==> config.mk <==
export PLATFORM = asap7
export DESIGN_NAME = multicycle_ctrl
export DESIGN_NICKNAME = d
export VERILOG_FILES = /design/src/rtl/multicycle_ctrl.sv
export SDC_FILE = /design/constraint.sdc
export NUM_CORES = 1
export LEC_CHECK = 0
export BUFFER_PORTS_ARGS = -buffer_cell BUFx2_ASAP7_75t_R
export CORE_MARGIN = 0.5
export CORE_UTILIZATION = 55
export CORNER = TC
export DETAILED_ROUTE_END_ITERATION = 7
export PLACE_DENSITY = 0.83
export SLEW_MARGIN = 10
export SYNTH_ARGS = -nofsm -noshare
export SYNTH_HDL_FRONTEND = slang
export SYNTH_SLANG_ARGS = --single-unit
==> constraint.sdc <==
# times in ps, capacitances in fF
create_clock -name clk -period 720 [get_ports clk]
set_clock_uncertainty 5 [all_clocks]
set_input_delay 144 -clock clk [delete_from_list [all_inputs] [get_ports clk]]
set_output_delay 144 -clock clk [all_outputs]
set_load 1 [all_outputs]
==> src/rtl/multicycle_ctrl.sv <==
// Multicycle CPU main control FSM.
// Walks each instruction through IF/ID/EX/MEM/WB, issues the per-phase
// strobes, stalls on mem_ready, squashes writeback on signed overflow and
// counts retired instructions.
//
// state | meaning
// ------+-----------------------------------------------------------
// IF    | fetch: mem_rd, load IR/PC (+4) when memory is ready
// ID    | decode: latch op/funct, jump retires here, illegal pulses
// EX    | execute: ALU controls, beq resolves, overflow captured
// MEM   | lw/sw data access, held until mem_ready
// WB    | register-file write (suppressed on captured overflow)
module multicycle_ctrl #(
   parameter int CNT_W = 32
) (
   input  logic             clk,
   input  logic             rst,
   input  logic [5:0]       op,
   input  logic [5:0]       funct,
   input  logic             zero,
   input  logic             overflow,
   input  logic             mem_ready,
   output logic [2:0]       state,
   output logic             pc_wr,
   output logic [1:0]       pc_src,
   output logic             ir_wr,
   output logic             mem_rd,
   output logic             mem_wr,
   output logic             reg_wr,
   output logic             reg_dst,
   output logic             mem_to_reg,
   output logic             alu_src,
   output logic [2:0]       alu_op,
   output logic             illegal,
   output logic [CNT_W-1:0] retired
);

   typedef enum logic [2:0] {
      S_IF  = 3'd0,
      S_ID  = 3'd1,
      S_EX  = 3'd2,
      S_MEM = 3'd3,
      S_WB  = 3'd4
   } state_t;

   localparam logic [5:0] OP_RTYPE = 6'b000000;
   localparam logic [5:0] OP_LW    = 6'b100011;
   localparam logic [5:0] OP_SW    = 6'b101011;
   localparam logic [5:0] OP_BEQ   = 6'b000100;
   localparam logic [5:0] OP_ADDI  = 6'b001000;
   localparam logic [5:0] OP_ORI   = 6'b001101;
   localparam logic [5:0] OP_J     = 6'b000010;

   localparam logic [5:0] F_ADD = 6'b100000;
   localparam logic [5:0] F_SUB = 6'b100010;
   localparam logic [5:0] F_AND = 6'b100100;
   localparam logic [5:0] F_OR  = 6'b100101;
   localparam logic [5:0] F_SLT = 6'b101010;

   localparam logic [2:0] ALU_ADD = 3'd0;
   localparam logic [2:0] ALU_SUB = 3'd1;
   localparam logic [2:0] ALU_AND = 3'd2;
   localparam logic [2:0] ALU_OR  = 3'd3;
   localparam logic [2:0] ALU_SLT = 3'd4;

   state_t           r_state;
   state_t           w_next;
   logic [5:0]       r_op;
   logic [5:0]       r_funct;
   logic             r_ovf;
   logic [CNT_W-1:0] r_retired;
   logic             w_retire;

   function automatic logic f_legal(input logic [5:0] f_op, input logic [5:0] f_fn);
      logic ok;
      ok = 1'b0;
      case (f_op)
         OP_RTYPE: ok = (f_fn == F_ADD) || (f_fn == F_SUB) || (f_fn == F_AND) ||
                        (f_fn == F_OR)  || (f_fn == F_SLT);
         OP_LW, OP_SW, OP_BEQ, OP_ADDI, OP_ORI, OP_J: ok = 1'b1;
         default: ok = 1'b0;
      endcase
      return ok;
   endfunction

   function automatic logic [2:0] f_rtype_alu(input logic [5:0] f_fn);
      logic [2:0] a;
      case (f_fn)
         F_SUB:   a = ALU_SUB;
         F_AND:   a = ALU_AND;
         F_OR:    a = ALU_OR;
         F_SLT:   a = ALU_SLT;
         default: a = ALU_ADD;
      endcase
      return a;
   endfunction

   // ID decides from the freshly loaded IR; EX onward uses the latched copy.
   logic w_id_j;
   logic w_id_legal;
   logic w_is_r;
   logic w_is_lw;
   logic w_is_sw;
   logic w_is_beq;
   logic w_is_addi;
   logic w_is_ori;
   logic w_ovf_sig;

   assign w_id_j     = (op == OP_J);
   assign w_id_legal = f_legal(op, funct);
   assign w_is_r     = (r_op == OP_RTYPE);
   assign w_is_lw    = (r_op == OP_LW);
   assign w_is_sw    = (r_op == OP_SW);
   assign w_is_beq   = (r_op == OP_BEQ);
   assign w_is_addi  = (r_op == OP_ADDI);
   assign w_is_ori   = (r_op == OP_ORI);
   // Only signed add/sub style ops may squash writeback on overflow.
   assign w_ovf_sig  = w_is_addi || (w_is_r && ((r_funct == F_ADD) || (r_funct == F_SUB)));

   // State register, decode latch, overflow capture and retire counter.
   always_ff @(posedge clk) begin
      if (rst) begin
         r_state   <= S_IF;
         r_op      <= '0;
         r_funct   <= '0;
         r_ovf     <= 1'b0;
         r_retired <= '0;
      end else begin
         r_state <= w_next;
         if (r_state == S_ID) begin
            r_op    <= op;
            r_funct <= funct;
         end
         if (r_state == S_EX) begin
            r_ovf <= overflow & w_ovf_sig;
         end
         if (w_retire) begin
            r_retired <= r_retired + 1'b1;
         end
      end
   end

   // Next-state and strobe decode; every strobe is forced low during reset.
   always_comb begin
      w_next     = r_state;
      w_retire   = 1'b0;
      pc_wr      = 1'b0;
      pc_src     = 2'd0;
      ir_wr      = 1'b0;
      mem_rd     = 1'b0;
      mem_wr     = 1'b0;
      reg_wr     = 1'b0;
      reg_dst    = 1'b0;
      mem_to_reg = 1'b0;
      alu_src    = 1'b0;
      alu_op     = ALU_ADD;
      illegal    = 1'b0;
      case (r_state)
         S_IF: begin
            mem_rd = 1'b1;
            if (mem_ready) begin
               ir_wr  = 1'b1;
               pc_wr  = 1'b1;
               w_next = S_ID;
            end
         end
         S_ID: begin
            if (!w_id_legal) begin
               illegal = 1'b1;
               w_next  = S_IF;
            end else if (w_id_j) begin
               pc_wr    = 1'b1;
               pc_src   = 2'd2;
               w_next   = S_IF;
               w_retire = 1'b1;
            end else begin
               w_next = S_EX;
            end
         end
         S_EX: begin
            alu_src    = w_is_lw || w_is_sw || w_is_addi || w_is_ori;
            reg_dst    = w_is_r;
            mem_to_reg = w_is_lw;
            if (w_is_r) begin
               alu_op = f_rtype_alu(r_funct);
            end else if (w_is_beq) begin
               alu_op = ALU_SUB;
            end else if (w_is_ori) begin
               alu_op = ALU_OR;
            end
            if (w_is_beq) begin
               pc_wr    = zero;
               pc_src   = 2'd1;
               w_next   = S_IF;
               w_retire = 1'b1;
            end else if (w_is_lw || w_is_sw) begin
               w_next = S_MEM;
            end else begin
               w_next = S_WB;
            end
         end
         S_MEM: begin
            if (w_is_lw) begin
               mem_rd = 1'b1;
               if (mem_ready) begin
                  w_next = S_WB;
               end
            end else begin
               mem_wr = 1'b1;
               if (mem_ready) begin
                  w_next   = S_IF;
                  w_retire = 1'b1;
               end
            end
         end
         S_WB: begin
            reg_wr     = !r_ovf;
            reg_dst    = w_is_r;
            mem_to_reg = w_is_lw;
            w_next     = S_IF;
            w_retire   = 1'b1;
         end
         default: begin
            w_next = S_IF;
         end
      endcase
      if (rst) begin
         w_retire   = 1'b0;
         pc_wr      = 1'b0;
         pc_src     = 2'd0;
         ir_wr      = 1'b0;
         mem_rd     = 1'b0;
         mem_wr     = 1'b0;
         reg_wr     = 1'b0;
         reg_dst    = 1'b0;
         mem_to_reg = 1'b0;
         alu_src    = 1'b0;
         alu_op     = ALU_ADD;
         illegal    = 1'b0;
      end
   end

   assign state   = r_state;
   assign retired = r_retired;

endmodule

==> results of run 1 <==
==> state kept, by name, summed over array words and instances, names as in the netlist <==
name,cells
r_ovf,1
state,3
retired,32
r_funct,6
r_op,6
==> worst reg2reg max path, stage by stage, from the launching register on <==
cell and delay, ps:
DFFHQNx1 75, OR5x1 63, OR4x1 54, OR3x1 65, OR5x1 64, OR3x1 34, AOI21x1 13
==> logic make-up after synthesis <==
logic type / synth area share, %
AO/OA/AOI/OAI: 23.8
XOR/XNOR: 2.37
buffers and inverters: 8.64
flip-flops: 34.4
AND/OR/NAND/NOR: 30.8
==> synth_stat cells, types with 7 or more instances <==
cell type   n  area share, %
AND4x1      7            1.8
AOI21x1    10            2.9
OAI21x1    12            3.4
DFFHQNx1   48             34
NAND2x1    18            3.9
OA21x2     13            3.3
AND3x1     24            5.2
AO21x1     16            3.4
OA211x2    28            8.0
OR4x1      17            4.3
INVx1      55            5.9
BUFx2      14            2.5
NOR2x1     13            2.8
OR3x1      26            5.6
AND2x2     15            3.2
==> worst min-delay path by stage <==
stage / to / slack (ps)
floorplan: retired[31] / 62
global placement: retired[31] / 62
detailed placement: retired[31] / 66
CTS: retired[31] / 65
global route: retired[31] / 68
finish: retired[31] / 64
==> final cells by class <==
| type | count | area (sq um) | area share, % |
|---|---|---|---|
| inverter | 55 | 2.41 | 5.10 |
| clock buffer | 7 | 1.01 | 2.13 |
| multi-input combinational | 227 | 23.1 | 49.0 |
| timing repair buffer | 66 | 4.83 | 10.2 |
| tap | 62 | 1.81 | 3.83 |
| sequential | 48 | 14.0 | 29.7 |
==> metrics by stage <==
step / utilization, % / power [mW] / std cells
floorplan: - / 0.0970 / 345
global placement: 64.7 / 0.100 / 458
detailed placement: 64.7 / 0.101 / 458
CTS: 66.1 / 0.149 / 465
global route: 66.1 / 0.152 / 465
finish: 66.1 / 0.149 / 465
==> per-layer routing <==
layer  share of wire (%)  global-route usage (%)  vias up  routed length, um
M1                     -                       -     1323                  -
M2                    39                    25.4     1761                303
M3                    49                    21.3      221                383
M4                   9.2                    2.47       41                 72
M5                   3.4                    3.04        0                 27
M6                     0                       0        0                  0
M7                     0                       0        -                  0
==> power by group <==
group          internal [mW]  switching, mW
clock                 0.0267         0.0249
combinational        0.00695        0.00809
sequential            0.0800        0.00189
==> reports/metrics.yaml, run 1 <==
status: "complete, no violations"
dr_total_vias: 3346
die_area_sq_um: 92.1
path_cells: "BUFx2 -> INVx1 -> AND2x2 -> AND3x1 -> OR2x2 -> AO21x1 -> BUFx2"
max_stage_delay_ps: 84
drt_pass1_iterations: 4
synth_cell_type_count: 26
yosysSeqAreaShare_pct: 34.4
drv_cap: 0
post_drt_wl_per_cell_um: 1.69
clk_latency_ps: 57
numCtsBuffers: 5
avgSynthCellArea_sq_um: 0.118
drtAntennaViolNets: 0
slew_viol_final: 0
grt_overflow: 0
first_iter_violations: 58
worstMarginPinSlew_ps: 145
ir_drop_uv: 1090
nNetsFinal: 420
initial_core_util_pct: 56.9
cp_top_family: "buffers and inverters"
critPathBufInv: 3
clk_pin_slew_ps: 44
cts_resized: 0
worst_path_most_repeated_cell: "BUFx2"
clockBufferDepth: 2
p_leak_nw: 44.7
drc: 0
rr_startpoint: "retired[1]"
antenna_cells: 0
postCtsSetupRepairBufs: 0
clock.fmax_ghz: 1.80
place_area_sq_um: 46.2
cp-end-kind: "output port"
dieWidth_um: 9.60
r2r-end: "retired[25]"
holdWs_ps: 64.2
drive_gt1_share_pct: 35.5
grt_pass1_wl_um: 1280
num_rows: 31
cp.required_ps: 571
coreArea_sq_um: 71.4
synthFlopType: "DFFHQNx1"
hp-start: "retired[31]"
cts_hold_buffers: 0
holdPathStages: 3
critPathLaunch: "rst"
crit_end: "pc_wr"
final_cell_mix: "BUFx2 (70), INVx1 (55), DFFHQNx1 (48)"
cp.depth: 7
fin_area_sq_um: 47.2
syn-num-nets: 362
hpwlAfterDp_um: 608
htreeDepth: 2
worst-setup-path-type: "input port to output port"
io_pins: 66
power_density_mw_per_mm2: 3150
ys_warn_count: 1
area_growth_pct: 16.1
gp_congestion: 0.569
dp_slack_ps: 169
viasPerCell: 7.20
cts_tree: "built"
r2r_slack_ps: 331
fillers: 423
routed_wl_um: 786
grt_max_degree: 32
grt.total_usage_pct: 10.7
r2r_cells: 6
synth_seq_cells: 48
setup_violations: 0
final_common_cell: "BUFx2"
post-route-period-util_pct: 77.0
cts-root-buf: "BUFx2"
synthArstFlopShare_pct: 0
maxSlewHeadroom_pct: 54.6
die-height_um: 9.60
synthesis.area_sq_um: 40.6
hold_viol: 0
syn_inst: 345
fin_crit_ps: 554
crit_path_max_fanout: 22
fin_ws_ps: 166
fin_tns_setup_ps: 0
cts.sinks: 48
hold_path_class: "flip-flop to flip-flop"
portBuffers: 65
worstPathArrival_ps: 405
grt_pass1_vias: 3022
grt_setup_unrepaired: "no"
setup.worst_path.start_class: "input port"
cp_slowest_cell: "INVx1"
Note: power is estimated with default switching activity, not from simulation.
==> inputs of run 2 (changes only) <==
ABC_AREA = 1   (was not set)
PLACE_DENSITY = 0.81   (was 0.83)
clock period = 520 ps   (was 720 ps; I/O delays follow)
==> run 2 against run 1 <==
- first-iteration DRC count down 40%
- critical path depth down 1
- flip-flop and latch count unchanged
- core utilization fell by 2.7 points
- routed wire length grew 6.4%
- die area is 20% higher
- register-to-register slack lost 210 ps
- highest routed layer unchanged
==> reports/metrics.yaml, run 2 <==
status: "complete, no violations"  # unchanged
grt.total_usage_pct: 9.71  # was 10.7%
io_pins: 66  # unchanged
slew_viol_final: 0  # unchanged
first_iter_violations: 35  # was 58
min_to: "r_funct[0]"  # was retired[31]
synth_comb_area_leader: "simple AND/OR/NAND/NOR gates"  # unchanged
syn-num-nets: 422  # was 362
drv_cap: 0  # unchanged
pwr-share-clk_pct: 33.6  # was 34.7%
hold_viol: 0  # unchanged
synthAdderAreaFrac_pct: 0  # unchanged
r2r-end: "retired[15]"  # was retired[25]
avgSynthCellArea_sq_um: 0.123  # was 0.118 sq um
grt_pass1_vias: 3406  # was 3022
stdcell_count: 540  # was 465
p_leak_nw: 51.3  # was 44.7 nW
max_stage_delay_ps: 75  # was 84 ps
sequentialPowerShare_pct: 53.8  # was 55.2%
cts_tree: "built"  # unchanged
ir_drop_uv: 1430  # was 1090 uV
cp-end-kind: "output port"  # unchanged
drt-m2-wl_um: 319  # was 303 um
cts_resized: 0  # unchanged
largest_reg_flops: 32  # unchanged
crit_path_max_fanout: 16  # was 22
postCtsSetupRepairBufs: 0  # unchanged
drt_pass1_iterations: 2  # was 4
cts_hold_buffers: 0  # unchanged
switching_share_pct: 27.2  # was 23.5%
drc: 0  # unchanged
post_drt_wl_per_cell_um: 1.55  # was 1.69 um
grt_max_degree: 31  # was 32
antenna_cells: 0  # unchanged
synthFlopType: "DFFHQNx1"  # unchanged
numCtsBuffers: 5  # unchanged
worstPathArrival_ps: 321  # was 405 ps
drive_gt1_share_pct: 38.5  # was 35.5%
setup_violations: 0  # unchanged
yosys-top-cells-count: "INVx1 (56), DFFHQNx1 (48), NOR2x1 (42), NAND2x1 (36), AOI21x1 (34)"  # was INVx1 (55), DFFHQNx1 (48), OA211x2 (28), OR3x1 (26), AND3x1 (24)
grt_pass1_wl_um: 1420  # was 1280 um
fin_area_sq_um: 56.6  # was 47.2 sq um
yosysTopAreaCell: "DFFHQNx1"  # unchanged
worstMarginPinSlew_ps: 118  # was 145 ps
maxSlewHeadroom_pct: 63.0  # was 54.6%
power_density_mw_per_mm2: 3710  # was 3150 mW/mm^2
synth.most_common_cell: "INVx1"  # unchanged
synthesis.area_sq_um: 49.8  # was 40.6 sq um
clk_pin_slew_ps: 50  # was 44 ps
worst-setup-path-type: "flip-flop to output port"  # was input port to output port
ys_top_cells_by_area: "DFFHQNx1 (28%), AOI21x1 (8.0%), NOR2x1 (7.4%)"  # was DFFHQNx1 (34%), OA211x2 (8.0%), INVx1 (5.9%)
clock.fmax_ghz: 2.33
final_cell_mix: "BUFx2 (70), INVx1 (56), DFFHQNx1 (48)"  # was BUFx2 (70), INVx1 (55), DFFHQNx1 (48)
r2r_slack_ps: 116  # was 331 ps
area_growth_pct: 13.6  # was 16.1%
gp_congestion: 0.549  # was 0.569
synth_cell_type_count: 37  # was 26
drtAntennaViolNets: 0  # unchanged
num_rows: 35  # was 31
ys_warn_count: 1  # unchanged
r2r_cells: 10  # was 6
viasPerCell: 6.44  # was 7.20
path_cells: "INVx3 -> AND3x4 -> INVx1 -> OR3x1 -> NOR2x1 -> BUFx2"  # was BUFx2 -> INVx1 -> AND2x2 -> AND3x1 -> OR2x2 -> AO21x1 -> BUFx2
htreeDepth: 2  # unchanged
routed-wl-m4_um: 67  # was 72 um
coreArea_sq_um: 89.3  # was 71.4 sq um
synthXorXnorAreaFrac_pct: 1.93  # was 2.37%
synth_top_cell_area_share_pct: 28.1  # was 34.4%
routed_wl_um: 836  # was 786 um
setup.worst_path.start_class: "flip-flop"  # was input port
power_frac_comb_pct: 12.6  # was 10.2%
place_area_sq_um: 55.6  # was 46.2 sq um
grt_overflow: 0  # unchanged
internal-power_uw: 153  # was 114 uW
initial_core_util_pct: 55.8  # was 56.9%
post-route-period-util_pct: 82.6
cp_slowest_cell: "DFFHQNx1"  # was INVx1
syn_inst: 405  # was 345
dr_total_vias: 3475  # was 3346
holdPathStages: 1  # was 3
synth_seq_cells: 48  # unchanged
synthArstFlopShare_pct: 0  # unchanged
route.m3.wl_um: 424  # was 383 um
rr_startpoint: "r_op[4]"  # was retired[1]
switchingPower_uw: 57.1  # was 34.8 uW
fin_crit_ps: 430
yosysSeqAreaShare_pct: 28.1  # was 34.4%
synth-simple-area-share_pct: 39.6  # was 30.8%
cp.required_ps: 411  # was 571 ps
hold_path_class: "flip-flop to flip-flop"  # unchanged
final_common_cell: "BUFx2"  # unchanged
cts.sinks: 48  # unchanged
hpwlAfterDp_um: 672  # was 608 um
clk_latency_ps: 60  # was 57 ps
fin_tns_setup_ps: 0  # unchanged
fillers: 470  # was 423
utilization_pct: 63.4  # was 66.1%
clockBufferDepth: 2  # unchanged
grt_setup_unrepaired: "no"  # unchanged
cts-root-buf: "BUFx2"  # unchanged
hp-start: "r_funct[0]"  # was retired[31]
dieWidth_um: 10.5  # was 9.60 um
die-height_um: 10.5  # was 9.60 um
synth_compound_area_share_pct: 21.7  # was 23.8%
die_area_sq_um: 111  # was 92.1 sq um
nNetsFinal: 486  # was 420
dp_cells: 532  # was 458
portBuffers: 65  # unchanged
run 2: logic make-up (layout without fill, tap and decap cells):
logic type | after synthesis | after routing
xor gates and xnor gates | 6 | 6
buffers and inverters | 75 | 140
and+or+nand+nor | 180 | 180
DFF | 48 | 48
AOI/OAI and AO/OA | 96 | 96
run 2: per-stage QoR:
| stage | hold slack, ps | power, mW | worst slack (ps) |
|---|---|---|---|
| after global routing | 47.9 | 0.215 | 76.0 |
| after detailed placement | 51.6 | 0.145 | 81.7 |
| final | 49.9 | 0.210 | 90.3 |
| after floorplan | 48.8 | 0.139 | 201 |
| after global placement | 51.4 | 0.144 | 87.6 |
| after CTS | 50.1 | 0.210 | 90.4 |
run 2: cell type report:
| cell class | instances | area (sq um) | share of cell area, % |
|---|---|---|---|
| clock buffer | 6 | 0.802 | 1.42 |
| clock inverter | 2 | 0.190 | 0.335 |
| inverter | 65 | 3.13 | 5.54 |
| multi-input combinational | 282 | 31.5 | 55.7 |
| sequential | 48 | 14.0 | 24.7 |
| tap | 70 | 2.04 | 3.61 |
| timing repair buffer | 67 | 4.91 | 8.68 |
run 2: metal layers:
layer | track usage [%] | vias up | part of all wire (%)
M1 | - | 1431 | -
M2 | 21.5 | 1841 | 38
M3 | 20.3 | 164 | 51
M4 | 2.61 | 39 | 8.0
M5 | 2.59 | 0 | 2.9
M6 | 0 | 0 | 0
M7 | 0 | - | 0
run 2: worst max-delay path, delay by kind of cell (launching register included):
kind	cells	cell delay (ps)
buffers and inverters	3	87
flip-flops	1	75
AND/OR/NAND/NOR	3	95
run 2: how the worst max path moves through the flow:
stage | endpoint | start | slack (ps) | cells after the start
floorplan | mem_to_reg | rst | 201 | 3
global placement | retired[15] | op[5] | 88 | 11
detailed placement | retired[15] | op[5] | 82 | 11
CTS | illegal | state[0] | 90 | 6
global route | illegal | state[0] | 76 | 6
finish | illegal | state[0] | 90 | 6
run 2: power by group through the flow:
stage / Clock [mW] / Combinational (mW) / Sequential [mW]
after global routing: 0.0737 / 0.0277 / 0.113
after global placement: 0 / 0.0262 / 0.118
final: 0.0706 / 0.0264 / 0.113
after CTS: 0.0707 / 0.0264 / 0.113
after detailed placement: 0 / 0.0264 / 0.118
after floorplan: 0 / 0.0213 / 0.118
==> inputs of run 3 (changes only) <==
clock period = 419 ps   (was 520 ps; I/O delays follow)
==> run 3 against run 2 <==
- sequential share of layout area about the same
- non-clock buffer count is 3 higher
- flip-flop and latch count did not move
- combinational power rose by 25%
- power rose by 14%
- cell count rose by 0.56%
- routed wire length is 1.6% higher
- core utilization is 0.065 points lower
- global-route usage rose by 0.27 points
- highest routed layer unchanged
==> reports/metrics.yaml, run 3 (synthesis gave the netlist of run 2 again) <==
fin_crit_ps: 381
nNetsFinal: 489  # was 486
grt_max_degree: 31  # unchanged
grt_setup_unrepaired: "no"  # unchanged
gp_congestion: 0.563  # was 0.549
path_cells: "NAND2x2 -> NOR2x2 -> INVx1 -> NOR2x1 -> NAND2x1 -> OA211x2 -> BUFx2"  # was INVx3 -> AND3x4 -> INVx1 -> OR3x1 -> NOR2x1 -> BUFx2
dr_total_vias: 3524  # was 3475
portBuffers: 65  # unchanged
initial_core_util_pct: 55.8  # unchanged
grt.total_usage_pct: 9.98  # was 9.71%
postCtsSetupRepairBufs: 0  # unchanged
area_growth_pct: 13.5  # was 13.6%
stdcell_count: 543  # was 540
htreeDepth: 2  # unchanged
utilization_pct: 63.3  # was 63.4%
worstPathArrival_ps: 292  # was 321 ps
dieWidth_um: 10.5  # unchanged
cts_hold_buffers: 0  # unchanged
place_area_sq_um: 55.9  # was 55.6 sq um
final_common_cell: "BUFx2"  # unchanged
hold_path_class: "input port to flip-flop"  # was flip-flop to flip-flop
cp_slowest_cell: "DFFHQNx1"  # unchanged
fillers: 480  # was 470
clk_pin_slew_ps: 45  # was 50 ps
status: "complete, no violations"  # unchanged
io_pins: 66  # unchanged
critPathLaunch: "r_op[4]"  # was state[0]
setup.worst_path.start_class: "flip-flop"  # unchanged
clock.fmax_ghz: 2.63
num_rows: 35  # unchanged
drt_pass1_iterations: 2  # unchanged
maxSlewHeadroom_pct: 61.1  # was 63.0%
post-route-period-util_pct: 90.8
clk_latency_ps: 58  # was 60 ps
grt_overflow: 0  # unchanged
die-height_um: 10.5  # unchanged
coreArea_sq_um: 89.3  # unchanged
p_total_uw: 240  # was 210 uW
rr_startpoint: "r_op[4]"  # unchanged
dp_slack_ps: 66.2  # was 81.7 ps
r2r_cells: 10  # unchanged
grt_pass1_vias: 3388  # was 3406
fin_ws_ps: 38.4  # was 90.3 ps
cts_tree: "built"  # unchanged
crit_end: "alu_op[1]"  # was illegal
drv_cap: 0  # unchanged
r2r-end: "retired[26]"  # was retired[15]
grt_pass1_wl_um: 1450  # was 1420 um
cp.required_ps: 330  # was 411 ps
cts_resized: 0  # unchanged
crit_path_max_fanout: 5  # was 16
post_drt_wl_per_cell_um: 1.56  # was 1.55 um
first_iter_violations: 30  # was 35
dp_cells: 535  # was 532
cts-root-buf: "BUFx2"  # unchanged
holdWs_ps: 37.1  # was 49.9 ps
max_stage_delay_ps: 82  # was 75 ps
cts.sinks: 48  # unchanged
hold_viol: 0  # unchanged
fin_area_sq_um: 56.5  # was 56.6 sq um
routed_wl_um: 849  # was 836 um
cp-end-kind: "output port"  # unchanged
worst-setup-path-type: "flip-flop to output port"  # unchanged
final_cell_mix: "BUFx2 (70), INVx1 (56), DFFHQNx1 (48)"  # unchanged
setup_violations: 0  # unchanged
fin_tns_setup_ps: 0  # unchanged
drc: 0  # unchanged
clockBufferDepth: 2  # unchanged
drtAntennaViolNets: 0  # unchanged
largest_reg_flops: 32  # unchanged
ir_drop_uv: 1610  # was 1430 uV
r2r_slack_ps: 80  # was 116 ps
hpwlAfterDp_um: 697  # was 672 um
die_area_sq_um: 111  # unchanged
power_density_mw_per_mm2: 4250  # was 3710 mW/mm^2
drive_gt1_share_pct: 38.9  # was 38.5%
viasPerCell: 6.49  # was 6.44
p_leak_nw: 51.2  # was 51.3 nW
worstMarginPinSlew_ps: 125  # was 118 ps
numCtsBuffers: 5  # unchanged
slew_viol_final: 0  # unchanged
antenna_cells: 0  # unchanged
## run 3: report_power, final
group | switching, mW | internal [mW]
sequential | 0.00293 | 0.138
combinational | 0.0189 | 0.0140
clock | 0.0448 | 0.0219
total | 0.0667 | 0.173
## run 3: how the worst min path moves through the flow
stage | start | to | slack (ps) | cells after the start
after global routing | funct[5] | r_funct[5] | 33 | 2
final | funct[5] | r_funct[5] | 37 | 2
after detailed placement | r_funct[2] | r_funct[2] | 51 | 1
after floorplan | r_funct[0] | r_funct[0] | 49 | 1
after CTS | funct[5] | r_funct[5] | 35 | 2
after global placement | r_funct[2] | r_funct[2] | 52 | 1
## run 3: metal layers
layer	GRT usage, %	vias up	wire (um)
M7	0	-	0
M2	21.7	1890	323
M1	-	1438	-
M6	0	0	0
M5	2.75	0	26
M4	2.35	40	63
M3	21.4	156	435
## run 3: final cells by class
type | count | area [sq um] | area share [%]
Clock buffer | 7 | 0.598 | 1.06
Clock inverter | 1 | 0.0729 | 0.129
Inverter | 65 | 3.13 | 5.54
Multi-Input combinational cell | 282 | 31.5 | 55.8
Sequential cell | 48 | 14.0 | 24.8
Tap cell | 70 | 2.04 | 3.61
Timing Repair Buffer | 70 | 5.18 | 9.15
## run 3: critical path: cells and delay by family, from the launching register on
family	cells	cell delay, ps
AND/OR/NAND/NOR	4	86
flip-flops	1	82
buffers and inverters	2	36
AO/OA/AOI/OAI	1	28
